==> config.mk <==
export PLATFORM = ihp-sg13g2
export DESIGN_NAME = classify_ctrl_flat
export DESIGN_NICKNAME = d
export VERILOG_FILES = /design/src/rtl/classify_ctrl_if.sv /design/src/rtl/classify_ctrl.sv /design/src/flat_wrapper.sv
export SDC_FILE = /design/constraint.sdc
export NUM_CORES = 1
export LEC_CHECK = 0
export ABC_AREA = 1
export BUFFER_PORTS_ARGS = -buffer_cell sg13g2_buf_2
export CAP_MARGIN = 20
export CORE_AREA = 18 18 136 139
export CTS_CLUSTER_DIAMETER = 50
export DETAILED_ROUTE_END_ITERATION = 12
export DIE_AREA = 0 0 154 157
export GPL_TIMING_DRIVEN = 1
export HOLD_SLACK_MARGIN = 0.08
export PLACE_DENSITY_LB_ADDON = 0.12
export SLEW_MARGIN = 15
export SYNTH_ARGS = -nofsm -noshare
export SYNTH_HDL_FRONTEND = slang
export SYNTH_SLANG_ARGS = --single-unit
==> constraint.sdc <==
create_clock -name clk -period 2.2 [get_ports clk]
set_input_delay 0.11 -clock clk [delete_from_list [all_inputs] [get_ports clk]]
set_output_delay 0.11 -clock clk [all_outputs]
set_load 0.005 [all_outputs]
==> src/rtl/classify_ctrl_if.sv <==
// Handshake bundle for classify_ctrl: start/abort control, the shared
// output-neuron launch/return pair, and the class result handshake.
interface classify_ctrl_if #(
  parameter int SCORE_W = 26,
  parameter int IDX_W   = 4
);
  logic               Start;
  logic               Abort;
  logic               Neuron_Start;
  logic [IDX_W-1:0]   Neuron_Sel;
  logic               Neuron_Done;
  logic [SCORE_W-1:0] Neuron_Out;
  logic               Busy;
  logic               Class_Valid;
  logic [IDX_W-1:0]   Class_Out;
  logic [SCORE_W-1:0] Max_Score;
  logic               Class_Ack;

  modport master (
    input  Start, Abort, Neuron_Done, Neuron_Out, Class_Ack,
    output Neuron_Start, Neuron_Sel, Busy, Class_Valid, Class_Out, Max_Score
  );

  modport slave (
    output Start, Abort, Neuron_Done, Neuron_Out, Class_Ack,
    input  Neuron_Start, Neuron_Sel, Busy, Class_Valid, Class_Out, Max_Score
  );
endinterface

==> src/rtl/classify_ctrl.sv <==
// Sequences one shared output neuron over all classes and keeps a running
// signed maximum; the winning index is presented with a valid/ack handshake.
//
// state | meaning
// IDLE  | waiting for Start
// ISSUE | one-cycle launch of the neuron on class idx_q
// WAIT  | waiting for Neuron_Done, then compare/update running max
// DONE  | result presented, held until Class_Ack
module classify_ctrl #(
  parameter int NUM_CLASSES = 10,
  parameter int SCORE_W     = 26,
  parameter int IDX_W       = 4
) (
  input logic             clk,
  input logic             GlobalReset,
  classify_ctrl_if.master bus
);

  typedef enum logic [1:0] {IDLE, ISSUE, WAIT, DONE} state_t;

  localparam logic [IDX_W-1:0] LAST_IDX = IDX_W'(NUM_CLASSES - 1);

  state_t             state_q, state_d;
  logic [IDX_W-1:0]   idx_q, idx_d;
  logic [SCORE_W-1:0] best_q, best_d;
  logic [IDX_W-1:0]   best_idx_q, best_idx_d;
  logic [IDX_W-1:0]   class_out_q, class_out_d;
  logic [SCORE_W-1:0] max_score_q, max_score_d;

  always_ff @(posedge clk or negedge GlobalReset) begin
    if (!GlobalReset) begin
      state_q     <= IDLE;
      idx_q       <= '0;
      best_q      <= '0;
      best_idx_q  <= '0;
      class_out_q <= '0;
      max_score_q <= '0;
    end else begin
      state_q     <= state_d;
      idx_q       <= idx_d;
      best_q      <= best_d;
      best_idx_q  <= best_idx_d;
      class_out_q <= class_out_d;
      max_score_q <= max_score_d;
    end
  end

  always_comb begin
    state_d     = state_q;
    idx_d       = idx_q;
    best_d      = best_q;
    best_idx_d  = best_idx_q;
    class_out_d = class_out_q;
    max_score_d = max_score_q;

    if (bus.Abort) begin
      state_d = IDLE;
    end else begin
      unique case (state_q)
        IDLE: begin
          if (bus.Start) begin
            state_d = ISSUE;
            idx_d   = '0;
          end
        end
        ISSUE: state_d = WAIT;
        WAIT: begin
          if (bus.Neuron_Done) begin
            // Strict greater-than keeps the lowest index on ties.
            if (idx_q == '0 || $signed(bus.Neuron_Out) > $signed(best_q)) begin
              best_d     = bus.Neuron_Out;
              best_idx_d = idx_q;
            end
            if (idx_q == LAST_IDX) begin
              state_d     = DONE;
              class_out_d = best_idx_d;
              max_score_d = best_d;
            end else begin
              state_d = ISSUE;
              idx_d   = idx_q + IDX_W'(1);
            end
          end
        end
        DONE: begin
          if (bus.Class_Ack) state_d = IDLE;
        end
        default: state_d = IDLE;
      endcase
    end
  end

  assign bus.Neuron_Start = (state_q == ISSUE);
  assign bus.Neuron_Sel   = idx_q;
  assign bus.Busy         = (state_q != IDLE);
  assign bus.Class_Valid  = (state_q == DONE);
  assign bus.Class_Out    = class_out_q;
  assign bus.Max_Score    = max_score_q;

endmodule

==> src/flat_wrapper.sv <==
// flat-port wrapper written by rule: the top's interface ports become plain ports
module classify_ctrl_flat 
#(
  parameter int NUM_CLASSES = 10,
  parameter int SCORE_W     = 26,
  parameter int IDX_W       = 4
)
  (clk, GlobalReset, bus_Start, bus_Abort, bus_Neuron_Done, bus_Neuron_Out, bus_Class_Ack, bus_Neuron_Start, bus_Neuron_Sel, bus_Busy, bus_Class_Valid, bus_Class_Out, bus_Max_Score);
  classify_ctrl_if #(.SCORE_W(SCORE_W), .IDX_W(IDX_W)) bus_i ();
  input logic clk;
  input logic GlobalReset;
  input wire logic [$bits(bus_i.Start)-1:0] bus_Start;
  input wire logic [$bits(bus_i.Abort)-1:0] bus_Abort;
  input wire logic [$bits(bus_i.Neuron_Done)-1:0] bus_Neuron_Done;
  input wire logic [$bits(bus_i.Neuron_Out)-1:0] bus_Neuron_Out;
  input wire logic [$bits(bus_i.Class_Ack)-1:0] bus_Class_Ack;
  output wire logic [$bits(bus_i.Neuron_Start)-1:0] bus_Neuron_Start;
  output wire logic [$bits(bus_i.Neuron_Sel)-1:0] bus_Neuron_Sel;
  output wire logic [$bits(bus_i.Busy)-1:0] bus_Busy;
  output wire logic [$bits(bus_i.Class_Valid)-1:0] bus_Class_Valid;
  output wire logic [$bits(bus_i.Class_Out)-1:0] bus_Class_Out;
  output wire logic [$bits(bus_i.Max_Score)-1:0] bus_Max_Score;
  assign bus_i.Start = bus_Start;
  assign bus_i.Abort = bus_Abort;
  assign bus_i.Neuron_Done = bus_Neuron_Done;
  assign bus_i.Neuron_Out = bus_Neuron_Out;
  assign bus_i.Class_Ack = bus_Class_Ack;
  assign bus_Neuron_Start = bus_i.Neuron_Start;
  assign bus_Neuron_Sel = bus_i.Neuron_Sel;
  assign bus_Busy = bus_i.Busy;
  assign bus_Class_Valid = bus_i.Class_Valid;
  assign bus_Class_Out = bus_i.Class_Out;
  assign bus_Max_Score = bus_i.Max_Score;
  classify_ctrl #(.NUM_CLASSES(NUM_CLASSES), .SCORE_W(SCORE_W), .IDX_W(IDX_W)) u_core (.clk(clk), .GlobalReset(GlobalReset), .bus(bus_i));
endmodule
==> results.md, run 1 <==
Critical path:
- At the worst endpoint, the required time is 2.42 ns.
- The kind of start point of the critical path is a register.
- The register-to-register path setup slack is 0.22 ns.
- Of all nets on the critical path, the largest fanout is 8.
- The classification of the worst setup path is reg -> reg.
- STA classifies the critical path endpoint as a register.
- The worst path arrival time is roughly 2.2 ns.

STA:
- The worst path in the final design needs a cycle of 1.98 ns, including I/O delays and setup.
- Setup total negative slack on the finished layout was measured at 0 ns.
- The relative slew slack is between 90% and 100%.
- The period utilization is between 80% and 90%.
- Setup repair after global routing left no endpoint under its margin.
- For this run, the top clock speed supported by timing is approximately 500 MHz.
- The worst clock skew is roughly 0.003 ns.
- The transition time of the tightest slew-check pin is roughly 0.24 ns.
- The final number of max-transition violations is 0.
- The number of max-fanout violations in the final report came to 1.
- The final hold violation count is 0.
- Setup violations remaining at the end of the flow were counted as 0.

Drt:
- After detailed routing, the number of vias per cell comes to between 5 and 6.
- The routed layout has 3796 vias.
- For this block, wires on Metal2 add up to 7980 µm.
- The detailed-routed wire length on Metal3 is approximately 6300 µm.
- For this run, design rule violations remaining after detail routing come to 0.
- Dividing the detail-routed wire length by the instance count gives 21.6 µm.
- The detailed-route wire length is 14600 µm.
- The detailed router's first-iteration violation count is 220.
- For this run, the detailed router's first-pass iteration total came to 4.
- In the detailed route, the total length drawn on Metal4 is 295 µm.
- The detail route stage leaves a number of antenna-violating nets equal to 0.

Floorplan:
- The floorplan step defined a die boundary enclosing 0.0242 mm².
- The placeable core region is between 0.01 and 0.015 mm².
- The die is around 150 µm wide.
- The starting density of the core is 50.9%.
- The row count is 31.
- In this run the vertical extent of the chip is approximately 160 µm.
- The well-tap cell count is 0.
- The count of pins on the block boundary is 69.

Synth:
- The number of instances in the synthesized netlist is 527.
- The synthesized netlist devotes 4.11% of its cell area to compound gates.
- The total number of yosys warnings is 1.
- The area fraction in and, or, nand and nor cells after synthesis is 39.0%.
- Of all cell types, the one taking the most synthesized area is dfrbpq_1.
- Summing the areas of all xor and xnor instances in the mapped netlist gives under 10% of the synthesized area.
- The multiplexer fraction of the synthesized cell area is 0%.
- The combinational family with the most area after synthesis is simple AND/OR/NAND/NOR gates.
- Summing every instance area after synthesis gives 0.00701 mm².
- The part of the Yosys area used for sequential elements is 46.1%.
- The portion of synthesized cell area occupied by the leading cell type is between 40% and 50%.
- The netlist uses 29 different library cells.
- The register bit total from synthesis is 66.
- The synthesized area divided by synthesized cell count is 13.3 µm².
- Ranked by total cell area, the synthesized netlist is headed by dfrbpq_1 (46%), nand2_1 (18%), nand3_1 (12%), inv_1 (5.4%), nand2_2 (3.9%).
- The number of nets handed over by synthesis was 559.

Cells and area:
- The number of antenna cells inserted is 0.
- Leaving out fill and tap cells, the most frequent cell in the layout is nand2_1.
- The fraction of final layout cells with drive strength greater than 1 is a little under a fifth.
- Excluding fillers, the count of instances in the completed layout stands at 675.
- After routing the design area is approximately 0.0086 mm².
- The area overhead of the layout relative to synthesis is 23.0%.
- After the last flow step, the layout net total stands at 695.
- Leaving out fill and tap cells, the most frequent cells in the layout are nand2_1 (174), nand3_1 (92), inv_1 (83), buf_2 (75), dfrbpq_1 (66).
- Once layout is complete, the utilization of the core stands at between 60 and 70%.

GRT:
- The final global-route overflow total is 0.
- The first global-routing pass estimated 23700 µm of wire.
- Entering global routing, the biggest net connects 17 pins.
- For this run, the total global-route usage over all layers was measured as approximately 8.6%.
- The via count of the first global-routing pass is approximately 3900.
- The number of antenna violations at the first check in global routing is 0.

Pwr:
- The reported leakage power is 0.370 µW.
- The design draws 4190 µW.
- The worst-case IR drop observed on VDD is between 0.007 and 0.008 V.
- Power spread over the standard cell area amounts to 486 mW/mm².

Clock network:
- The number of setup buffers added after CTS is 0.
- The TritonCTS clock tree is built.
- The H-tree was split into 4 levels.
- The cell at the root of the clock tree is buf_4.
- The clock passes through at most 2 buffers.
- The clock buffer count from CTS is 17.
- The source-to-sink clock delay at the later pin of the worst-skew pair is 0.34 ns.
- The clock net sink count is 66.
- Clock-pin slew was measured on the worst setup and hold paths at around 0.030 ns.

Outcome:
- The flow ran to the end, but the final reports show violations.
- The checks that failed: max-fanout violations.

Placement:
- The HPWL after detailed placement is 11300 µm.
- The total of buffers placed on input and output ports is 68.
- The final weighted congestion in routability-driven placement is 0.501.
- The placed instances occupy a cell area of 0.00768 mm².
- The number of placed instances with taps included is 615.

Flow run:
- The number of max-cap violations is 0.

Hold path:
- The class of the worst hold path is in -> reg.
[Yosys cell counts (all sizes together)]
library cell,count
nand2,199
nand3,92
inv,73
dfrbpq,66
buf,22
nor2,20
nor3,12
o21ai,12
a21oi,9
a22oi,5
xor2,4
a221oi,3
nand4,2
nor4,2
and3,1
nand2b,1
nand3b,1
nor2b,1
or2,1
xnor2,1
[cell families after synthesis]
kind of cell	count (synthesis)
compound gates	29
xor+xnor	5
buf+inv	95
flops	66
simple gates	332
[path summary, 6_finish.rpt]
kind                                          startpoint                  endpoint  cells past startpoint
worst max register to register         u_core.best_q[15]          u_core.best_q[5]                     20
worst min register to register  u_core.bus.Max_Score[24]  u_core.bus.Max_Score[24]                      2
max in group asynchronous                    GlobalReset   u_core.bus.Max_Score[1]                      5
min in group asynchronous                    GlobalReset  u_core.bus.Max_Score[16]                      2
worst max-delay path                   u_core.best_q[15]          u_core.best_q[5]                     20
worst min-delay path                  bus_Neuron_Out[10]         u_core.best_q[10]                      5
[critical path, stage by stage (launching register included)]
cell,delay [ns]
dfrbpq_1,0.21
inv_4,0.04
nand2_2,0.03
o21ai_1,0.07
nor3_2,0.15
nand3_1,0.13
or2_1,0.16
nor2_2,0.06
nand2_1,0.06
nand2_1,0.04
nand2_1,0.05
nand2_1,0.05
nand2_2,0.05
nand2_2,0.05
nand2_2,0.11
nand2_2,0.13
buf_2,0.20
buf_1,0.13
nand2_2,0.06
nand3_1,0.05
nand2_1,0.05
[registers in the layout (all words and copies together) (netlist names)]
signal,count
u_core.state_q,2
u_core.bus.Neuron_Sel,4
u_core.best_idx_q,4
u_core.bus.Class_Out,4
u_core.bus.Max_Score,26
u_core.best_q,26
[stage by stage]
stage                     hold WS, ns  worst slack [ns]
after floorplan                 0.169             0.713
after global placement          0.278             0.345
after detailed placement        0.283             0.245
after CTS                       0.109             0.230
after global routing            0.112            0.0438
final                           0.115             0.223
[final cells by class]
class                           instances  area, µm²
Clock buffer                           17        392
Clock inverter                         14       76.2
Fill cell                             744       5160
Inverter                               73        412
Multi-Input combinational cell        366       3090
Sequential cell                        66       3230
Timing Repair Buffer                  139       1420
[repair_timing]
item                                   CTS  global route
endpoints found under the hold margin   52             0
setup endpoints to repair                0             0
gates resized for setup                  0             0
hold buffers                            29             0
[per-layer routing]
layer	track usage, %	up-vias	part of all wire [%]
Metal5	0	-	0.096
Metal3	13.1	74	43
Metal1	-	2014	-
Metal4	0	2	2.0
Metal2	22.5	1706	55
[power breakdown]
part / internal (µW) / total (µW) / switching (µW)
Clock: 567 / 925 / 358
Sequential: 2000 / 2140 / 146
Combinational: 418 / 1120 / 703
Note: power is estimated with default switching activity, not from simulation.
==> run 2, diff against run 1 <==
ABC_AREA = not set   (was 1)
CORE_AREA = 18 18 134 137   (was 18 18 136 139)
DIE_AREA = 0 0 152 155   (was 0 0 154 157)
==> run 2 against run 1 <==
Compared with the run above:
- the flow still finishes with violations (max-fanout violations)
- first-iteration DRC count shrank 27%
- synthesized cell count down 19%
- via count decreased by 11%
- die area is 2.6% lower
- non-clock buffer count rose by 8
- combinational power is 46% lower
- design area fell by 1.6%
- clock skew is essentially flat
- sequential share of layout area grew 0.60 points
- final cell count fell by 15%
- flip-flop and latch count stayed put
- largest power group unchanged
- sequential power is 7% lower
==> results.md, run 2 <==
Hold path:
- The number of stages on the worst hold path is 2 (was 5).
- The class of the worst hold path was reg -> reg (was in -> reg).

Clock network:
- The cell at the root of the clock tree is buf_4 (unchanged).
- The number of levels the H-tree was split into is 4 (unchanged).
- The number of setup buffers added after CTS is 0 (unchanged).
- The TritonCTS clock tree was built (unchanged).
- The number of buffers between clock root and the deepest sink is 2 (unchanged).
- The quantity of gates resized following cts is 0 (unchanged).
- The number of hold buffers added after cts came to 32 (was 29).
- The clock net sink count is 66 (unchanged).
- The clock buffer count from CTS is 17 (unchanged).
- The source-to-sink clock delay at the later pin of the worst-skew pair was 0.33 ns (was 0.34 ns).
- The clock-pin slew on the worst setup and hold paths was 0.03 ns (about the same).

Placement:
- The setup slack at placement is 0.257 ns (was 0.245 ns).
- The final weighted congestion in routability-driven placement came to 0.504 (was 0.501).
- The total of buffers placed on input and output ports is 68 (unchanged).
- The number of placed instances with taps included is 511 (was 615).
- The post-detailed-placement half-perimeter wirelength is 10100 µm (was 11300 µm).

GRT:
- The final global-route overflow total is 0 (unchanged).
- The via count of the first global-routing pass is 3478 (was 3858).
- The pin count of the biggest net entering global routing is 17 (unchanged).
- The global routing usage summed across all routing layers is 8.02% (was 8.60%).
- The number of antenna violations at the first check in global routing came to 0 (unchanged).
- The wire length of the first global-routing pass is 21700 µm (was 23700 µm).

STA:
- The period utilization came to 89.6% (was 89.8%).
- The worst clock skew is 0.00266 ns (was 0.00299 ns).
- The relative slew slack is 88.9% (was 90.4%).
- The final critical-path required period is 1.97 ns (was 1.98 ns).
- The final-layout worst hold slack is 0.293 ns (was 0.115 ns).
- The transition time of the tightest slew-check pin is 0.279 ns (was 0.242 ns).
- Unrepaired setup endpoints after global routing: no (unchanged).
- The final number of max-transition violations is 0 (unchanged).
- The number of failing setup endpoints in the final timing report is 0 (unchanged).
- The highest clock rate is 507 MHz (was 506 MHz).
- The worst setup slack after layout was 0.228 ns (was 0.223 ns).
- The total negative slack for setup checks was 0 ns (unchanged).
- The final hold violation count is 0 (unchanged).
- The number of max-fanout violations in the final report came to 1 (unchanged).

Cells and area:
- The final layout net count is 594 (was 695).
- The count of placed standard cells in the final layout, fillers left out came to 574 (was 675).
- The fraction of final layout cells with drive strength greater than 1 came to 15.9% (was 18.4%).
- The area overhead of the layout relative to synthesis is 24.1% (was 23.0%).
- The leading cell type in the layout, fill and taps excluded is nand3_1 (was nand2_1).
- The area used by multi-input combinational logic came to 0.00318 mm² (was 0.00309 mm²).
- Commonest cells after routing, fill and taps aside: nand3_1 (80), buf_2 (72), dfrbpq_1 (66), nand2_1 (45), buf_1 (43) (was nand2_1 (174), nand3_1 (92), inv_1 (83), buf_2 (75), dfrbpq_1 (66)).
- The number of antenna cells inserted is 0 (unchanged).
- The register cell area after layout is 0.00323 mm² (unchanged).
- The filler cell count is 714 (was 744).

Drt:
- The routed wirelength normalized by instance count is 23.4 µm (was 21.6 µm).
- The routed via count was 3390 (was 3796).
- The detailed router's first-iteration violation count was 161 (was 220).
- The antenna violation net count after detailed routing is 0 (unchanged).
- The mean number of vias per cell was 5.91 (was 5.62).
- The total iterations of the first detailed-routing run is 4 (unchanged).
- The count of unresolved DRC violations after routing is 0 (unchanged).
- The detailed-route wire length is 13400 µm (was 14600 µm).

Critical path:
- The master of the slowest instance on the critical path is dlygate4sd3_1 (was dfrbpq_1).
- The highest fanout seen on the critical path came to 8 (unchanged).
- The worst path arrival time is 2.18 ns (was 2.20 ns).
- The reg-to-reg startpoint is u_core.best_q[16] (was u_core.best_q[15]).
- The data required time at the worst endpoint is 2.41 ns (was 2.42 ns).
- The largest stage delay on the critical path is 0.36 ns (was 0.21 ns).
- The classification of the worst setup path is in -> reg (was reg -> reg).
- Chain of cells forming the critical path: dlygate4sd3_1 > buf_2 > xor2_1 > nor3_2 > nand4_1 > a21oi_1 > nand3_1 > a221oi_1 > buf_1 > buf_1 > buf_1 > or2_1 > nand3_1 (was inv_4 > nand2_2 > o21ai_1 > nor3_2 > nand3_1 > or2_1 > nor2_2 > nand2_1 > nand2_1 > nand2_1 > nand2_1 > nand2_2 > nand2_2 > nand2_2 > nand2_2 > buf_2 > buf_1 > nand2_2 > nand3_1 > nand2_1).
- The endpoint of the worst-slack reg-to-reg timing path was u_core.bus.Max_Score[18] (was u_core.best_q[5]).
- The destination of the critical timing path is u_core.bus.Max_Score[18] (was u_core.best_q[5]).
- The nature of the critical path endpoint was a register (unchanged).
- The source of the critical timing path is bus_Neuron_Out[15] (was u_core.best_q[15]).
- The kind of start point of the critical path is an input pin (was register).
- The number of cells traversed by the worst register-to-register path came to 11 (was 20).
- The register-to-register path setup slack is 0.25 ns (was 0.22 ns).
- The most repeated library cell on the critical path was buf_1 (was nand2_2).

Synth:
- The part of the Yosys area used for sequential elements is 47.3% (was 46.1%).
- Commonest cells in the netlist: nand3_1 (80), dfrbpq_1 (66), nand2_1 (45), mux2_1 (27), or2_1 (25) (was nand2_1 (174), nand3_1 (92), inv_1 (69), dfrbpq_1 (66), nand2_2 (25)).
- Dominant cells by area after synthesis: dfrbpq_1 (47%), nand3_1 (11%), mux2_1 (7.2%), nand2_1 (4.8%), or2_1 (3.3%) (was dfrbpq_1 (46%), nand2_1 (18%), nand3_1 (12%), inv_1 (5.4%), nand2_2 (3.9%)).
- The count of different cell masters after synthesis is 30 (was 29).
- The most common cell in the synthesized netlist is nand3_1 (was nand2_1).
- The cell type with the largest total area after synthesis was dfrbpq_1 (unchanged).
- The mapped cell area came to 0.00684 mm² (was 0.00701 mm²).
- The dominant synthesized flop cell is dfrbpq_1 (unchanged).
- The synthesized area divided by synthesized cell count came to 16.1 µm² (was 13.3 µm²).
- The register bit total from synthesis was 66 (unchanged).
- The number of instances in the synthesized netlist is 425 (was 527).
- The total number of yosys warnings is 1 (unchanged).
- The portion of synthesized cell area occupied by the leading cell type is 47.3% (was 46.1%).
- The net count after synthesis is 457 (was 559).

Outcome:
- Violations in the final reports: max-fanout violations (unchanged).
- Status: finished, violations left (unchanged).

Pwr:
- The cell area power density came to 414 mW/mm² (was 486 mW/mm²).
- The power consumption is 3520 µW (was 4190 µW).
- The reported leakage power came to 0.371 µW (was 0.370 µW).
- The highest ir drop seen on vdd came to 0.00675 V (was 0.00771 V).

Floorplan:
- The placeable core region is 0.0136 mm² (was 0.0138 mm²).
- The starting density of the core came to 50.4% (was 50.9%).
- The well-tap cell count is 0 (unchanged).
- The total die area was 0.0236 mm² (was 0.0242 mm²).
- The count of pins on the block boundary was 69 (unchanged).
- The die outline height is 155 µm (was 157 µm).
- The row count is 31 (unchanged).
- The horizontal die dimension is 152 µm (was 154 µm).

Flow run:
- The number of max-cap violations is 0 (unchanged).
run 2: cell families after synthesis:
family / synth area share [%]
compound gates: 6.90
mux: 7.17
flops: 47.3
xor+xnor: 2.97
buf+inv: 6.18
simple gates: 29.5
run 2: area by class of cell:
| class | count | share of cell area (%) |
|---|---|---|
| repair buffers | 147 | 17.5 |
| clock inverters | 14 | 0.898 |
| clock buffers | 17 | 4.62 |
| multi-input cells | 309 | 37.5 |
| flip-flops and latches | 66 | 38.1 |
| inverters | 21 | 1.35 |
run 2: how the worst min path moves through the flow:
stage,from,end,slack [ns]
floorplan,bus_Abort,u_core.state_q[0],0.17
detailed placement,bus_Abort,u_core.state_q[1],0.26
global placement,bus_Abort,u_core.state_q[1],0.26
global route,bus_Abort,u_core.state_q[0],0.28
finish,u_core.bus.Class_Out[3],u_core.bus.Class_Out[3],0.29
CTS,bus_Abort,u_core.state_q[0],0.28
run 2: through the flow:
stage	cell area, µm²	util (%)
2_1_floorplan	6840	-
3_3_place_gp	7490	55.3
3_5_place_dp	7490	55.3
4_1_cts	8480	62.6
5_1_grt	8480	62.6
6_report	8480	62.6
run 2: power breakdown:
| group | switching (µW) | internal, µW | total [µW] |
|---|---|---|---|
| sequential | 121 | 1870 | 1990 |
| combinational | 299 | 302 | 601 |
| clock | 359 | 566 | 926 |
run 2: layer usage:
metal   wire [µm]  track usage [%]
Metal2       7340             21.2
Metal3       5830             12.1
Metal4        255                0
Metal5          7                0
run 2: worst max-delay path: cells and delay by family:
family          cells  cell delay, ns
buf+inv             5            0.98
simple gates        5            0.62
compound gates      2            0.37
xor+xnor            1            0.11
==> run 3, diff against run 2 <==
MAX_ROUTING_LAYER = Metal4   (was not set)
==> run 3 against run 2 <==
Compared with the run above:
- the run still ends with max-fanout violations unresolved
- global-route usage is 3.2 points higher
- die area stayed put
- count of clock-buffer cells in the layout unchanged
- sequential power about the same
- routed wire length up 0.17%
- sequential share of layout area unchanged
- design area stayed put
- clock power is essentially flat
- utilization unchanged
- power about the same
- critical path type unchanged
- largest power group unchanged
- highest routed layer is now Metal4
==> results.md, run 3 (synthesis gave the netlist of run 2 again) <==
Outcome:
- Status: finished, violations left (unchanged).
- Violations in the final reports: max-fanout violations (unchanged).

Pwr:
- The internal power is 2740 µW (about the same).
- The share of total power in the clock network is 26.4% (was 26.3%).
- The switching share of power is 22.2% (about the same).
- The highest ir drop seen on vdd came to 0.00676 V (was 0.00675 V).
- The relative contribution of sequential cells to total power was 56.5% (was 56.6%).
- The part of the power in combinational logic is 17.1% (about the same).
- The net switching component of the power is 780 µW (was 779 µW).
- The cell area power density was 414 mW/mm² (about the same).
- The reported leakage power is 0.371 µW (unchanged).

STA:
- The final hold violation count is 0 (unchanged).
- The worst setup slack after layout is 0.216 ns (was 0.228 ns).
- The total negative slack for setup checks is 0 ns (unchanged).
- The final-layout worst hold slack is 0.295 ns (was 0.293 ns).
- The final number of max-transition violations was 0 (unchanged).
- The number of failing setup endpoints in the final timing report is 0 (unchanged).
- Unrepaired setup endpoints after global routing: no (unchanged).
- The worst clock skew came to 0.00284 ns (was 0.00266 ns).
- The relative slew slack is 88.6% (was 88.9%).
- The final critical-path required period is 1.98 ns (was 1.97 ns).
- The period utilization was 90.2% (was 89.6%).
- The number of max-fanout violations in the final report is 1 (unchanged).
- The highest clock rate was 504 MHz (was 507 MHz).
- The transition time of the tightest slew-check pin was 0.286 ns (was 0.279 ns).

Clock network:
- The number of levels the H-tree was split into came to 4 (unchanged).
- The number of buffers between clock root and the deepest sink is 2 (unchanged).
- The number of setup buffers added after CTS came to 0 (unchanged).
- The clock buffer count from CTS is 17 (unchanged).
- The clock net sink count is 66 (unchanged).
- The source-to-sink clock delay at the later pin of the worst-skew pair is 0.33 ns (about the same).
- The clock-pin slew on the worst setup and hold paths came to 0.03 ns (about the same).
- The TritonCTS clock tree is built (unchanged).
- The cell at the root of the clock tree is buf_4 (unchanged).
- The number of hold buffers added after cts was 32 (unchanged).
- The quantity of gates resized following cts was 0 (unchanged).

Cells and area:
- Commonest cells after routing, fill and taps aside: nand3_1 (80), buf_2 (72), dfrbpq_1 (66), nand2_1 (45), buf_1 (43) (unchanged).
- The fraction of final layout cells with drive strength greater than 1 is 15.9% (unchanged).
- The leading cell type in the layout, fill and taps excluded is nand3_1 (unchanged).
- The final layout net count is 594 (unchanged).
- The count of placed standard cells in the final layout, fillers left out was 574 (unchanged).
- The summed area of non-filler cells in the final layout is 0.00848 mm² (unchanged).
- The number of antenna cells inserted is 0 (unchanged).
- The area overhead of the layout relative to synthesis is 24.1% (unchanged).

Critical path:
- The data required time at the worst endpoint is 2.41 ns (about the same).
- The nature of the critical path endpoint is a register (unchanged).
- The classification of the worst setup path is in -> reg (unchanged).
- The worst path arrival time is 2.19 ns (was 2.18 ns).
- The kind of start point of the critical path was an input pin (unchanged).
- The highest fanout seen on the critical path is 8 (unchanged).

Drt:
- The count of unresolved DRC violations after routing is 0 (unchanged).
- The detailed router's first-iteration violation count is 144 (was 161).
- The routed wirelength normalized by instance count came to 23.4 µm (about the same).
- The detailed-routed wire length on Metal4 was 141 µm (was 255 µm).
- The Metal2 routed wirelength after detailed routing is 7510 µm (was 7340 µm).
- The antenna violation net count after detailed routing is 0 (unchanged).
- The mean number of vias per cell is 5.86 (was 5.91).
- The total iterations of the first detailed-routing run came to 4 (unchanged).
- The detailed-routed wire length on Metal3 was 5800 µm (was 5830 µm).
- The routed via count is 3362 (was 3390).
- The detailed-route wire length came to 13500 µm (was 13400 µm).

GRT:
- The number of antenna violations at the first check in global routing was 0 (unchanged).
- The final global-route overflow total is 0 (unchanged).
- The via count of the first global-routing pass is 3485 (was 3478).
- The pin count of the biggest net entering global routing came to 17 (unchanged).
- The wire length of the first global-routing pass is 21800 µm (was 21700 µm).
- The global routing usage summed across all routing layers was 11.2% (was 8.02%).

Floorplan:
- The row count is 31 (unchanged).
- The starting density of the core is 50.4% (unchanged).
- The total die area was 0.0236 mm² (unchanged).
- The well-tap cell count is 0 (unchanged).
- The placeable core region is 0.0136 mm² (unchanged).
- The die outline height came to 155 µm (unchanged).
- The count of pins on the block boundary is 69 (unchanged).
- The horizontal die dimension is 152 µm (unchanged).

Placement:
- The total of buffers placed on input and output ports is 68 (unchanged).
- The area of placed instances was 0.00749 mm² (unchanged).
- The final weighted congestion in routability-driven placement is 0.624 (was 0.504).
- The setup slack at placement was 0.257 ns (unchanged).
- The number of placed instances with taps included was 511 (unchanged).
- The post-detailed-placement half-perimeter wirelength was 10100 µm (unchanged).

Flow run:
- The number of max-cap violations is 0 (unchanged).

Hold path:
- The class of the worst hold path was in -> reg (was reg -> reg).
[run 3: cell type report]
type	instances	area (µm²)
clock buffer	17	392
clock inverter	14	76.2
fill	714	5070
inverter	21	114
multi-input combinational	309	3180
sequential	66	3230
timing repair buffer	147	1490
[run 3: power by group through the flow]
stage / Combinational, µW / Sequential, µW / Clock [µW]
after global routing: 668 / 2010 / 999
after floorplan: 423 / 1970 / 0
after CTS: 601 / 1990 / 944
after global placement: 549 / 2000 / 0
final: 601 / 1990 / 927
after detailed placement: 559 / 2000 / 0
[run 3: final timing paths]
check	start	end	slack, ns	cells past startpoint
max	bus_Neuron_Out[15]	u_core.bus.Max_Score[18]	0.22	13
max in group asynchronous	GlobalReset	u_core.bus.Max_Score[22]	1.17	5
min in group asynchronous	GlobalReset	u_core.bus.Max_Score[16]	0.36	2
min reg2reg	u_core.bus.Class_Out[3]	u_core.bus.Class_Out[3]	0.30	2
min	bus_Abort	u_core.state_q[0]	0.29	3
max reg2reg	u_core.best_q[16]	u_core.bus.Max_Score[18]	0.24	11
[run 3: through the flow]
stage | util (%) | total power, µW
floorplan | - | 2390
global placement | 55.3 | 2540
detailed placement | 55.3 | 2560
CTS | 62.6 | 3530
global route | 62.6 | 3680
finish | 62.6 | 3520
[run 3: critical path, stage by stage]
cell	delay (ns)
dlygate4sd3_1	0.36
buf_2	0.10
xor2_1	0.11
nor3_2	0.15
nand4_1	0.18
a21oi_1	0.10
nand3_1	0.11
a221oi_1	0.27
buf_1	0.21
buf_1	0.15
buf_1	0.17
or2_1	0.12
nand3_1	0.07
[run 3: layer usage]
metal | global-route usage [%] | part of all wire (%) | vias to the layer above
Metal5 | - | 0 | -
Metal4 | 0 | 1.0 | 0
Metal3 | 12.1 | 43 | 29
Metal2 | 21.3 | 56 | 1527
Metal1 | - | - | 1806
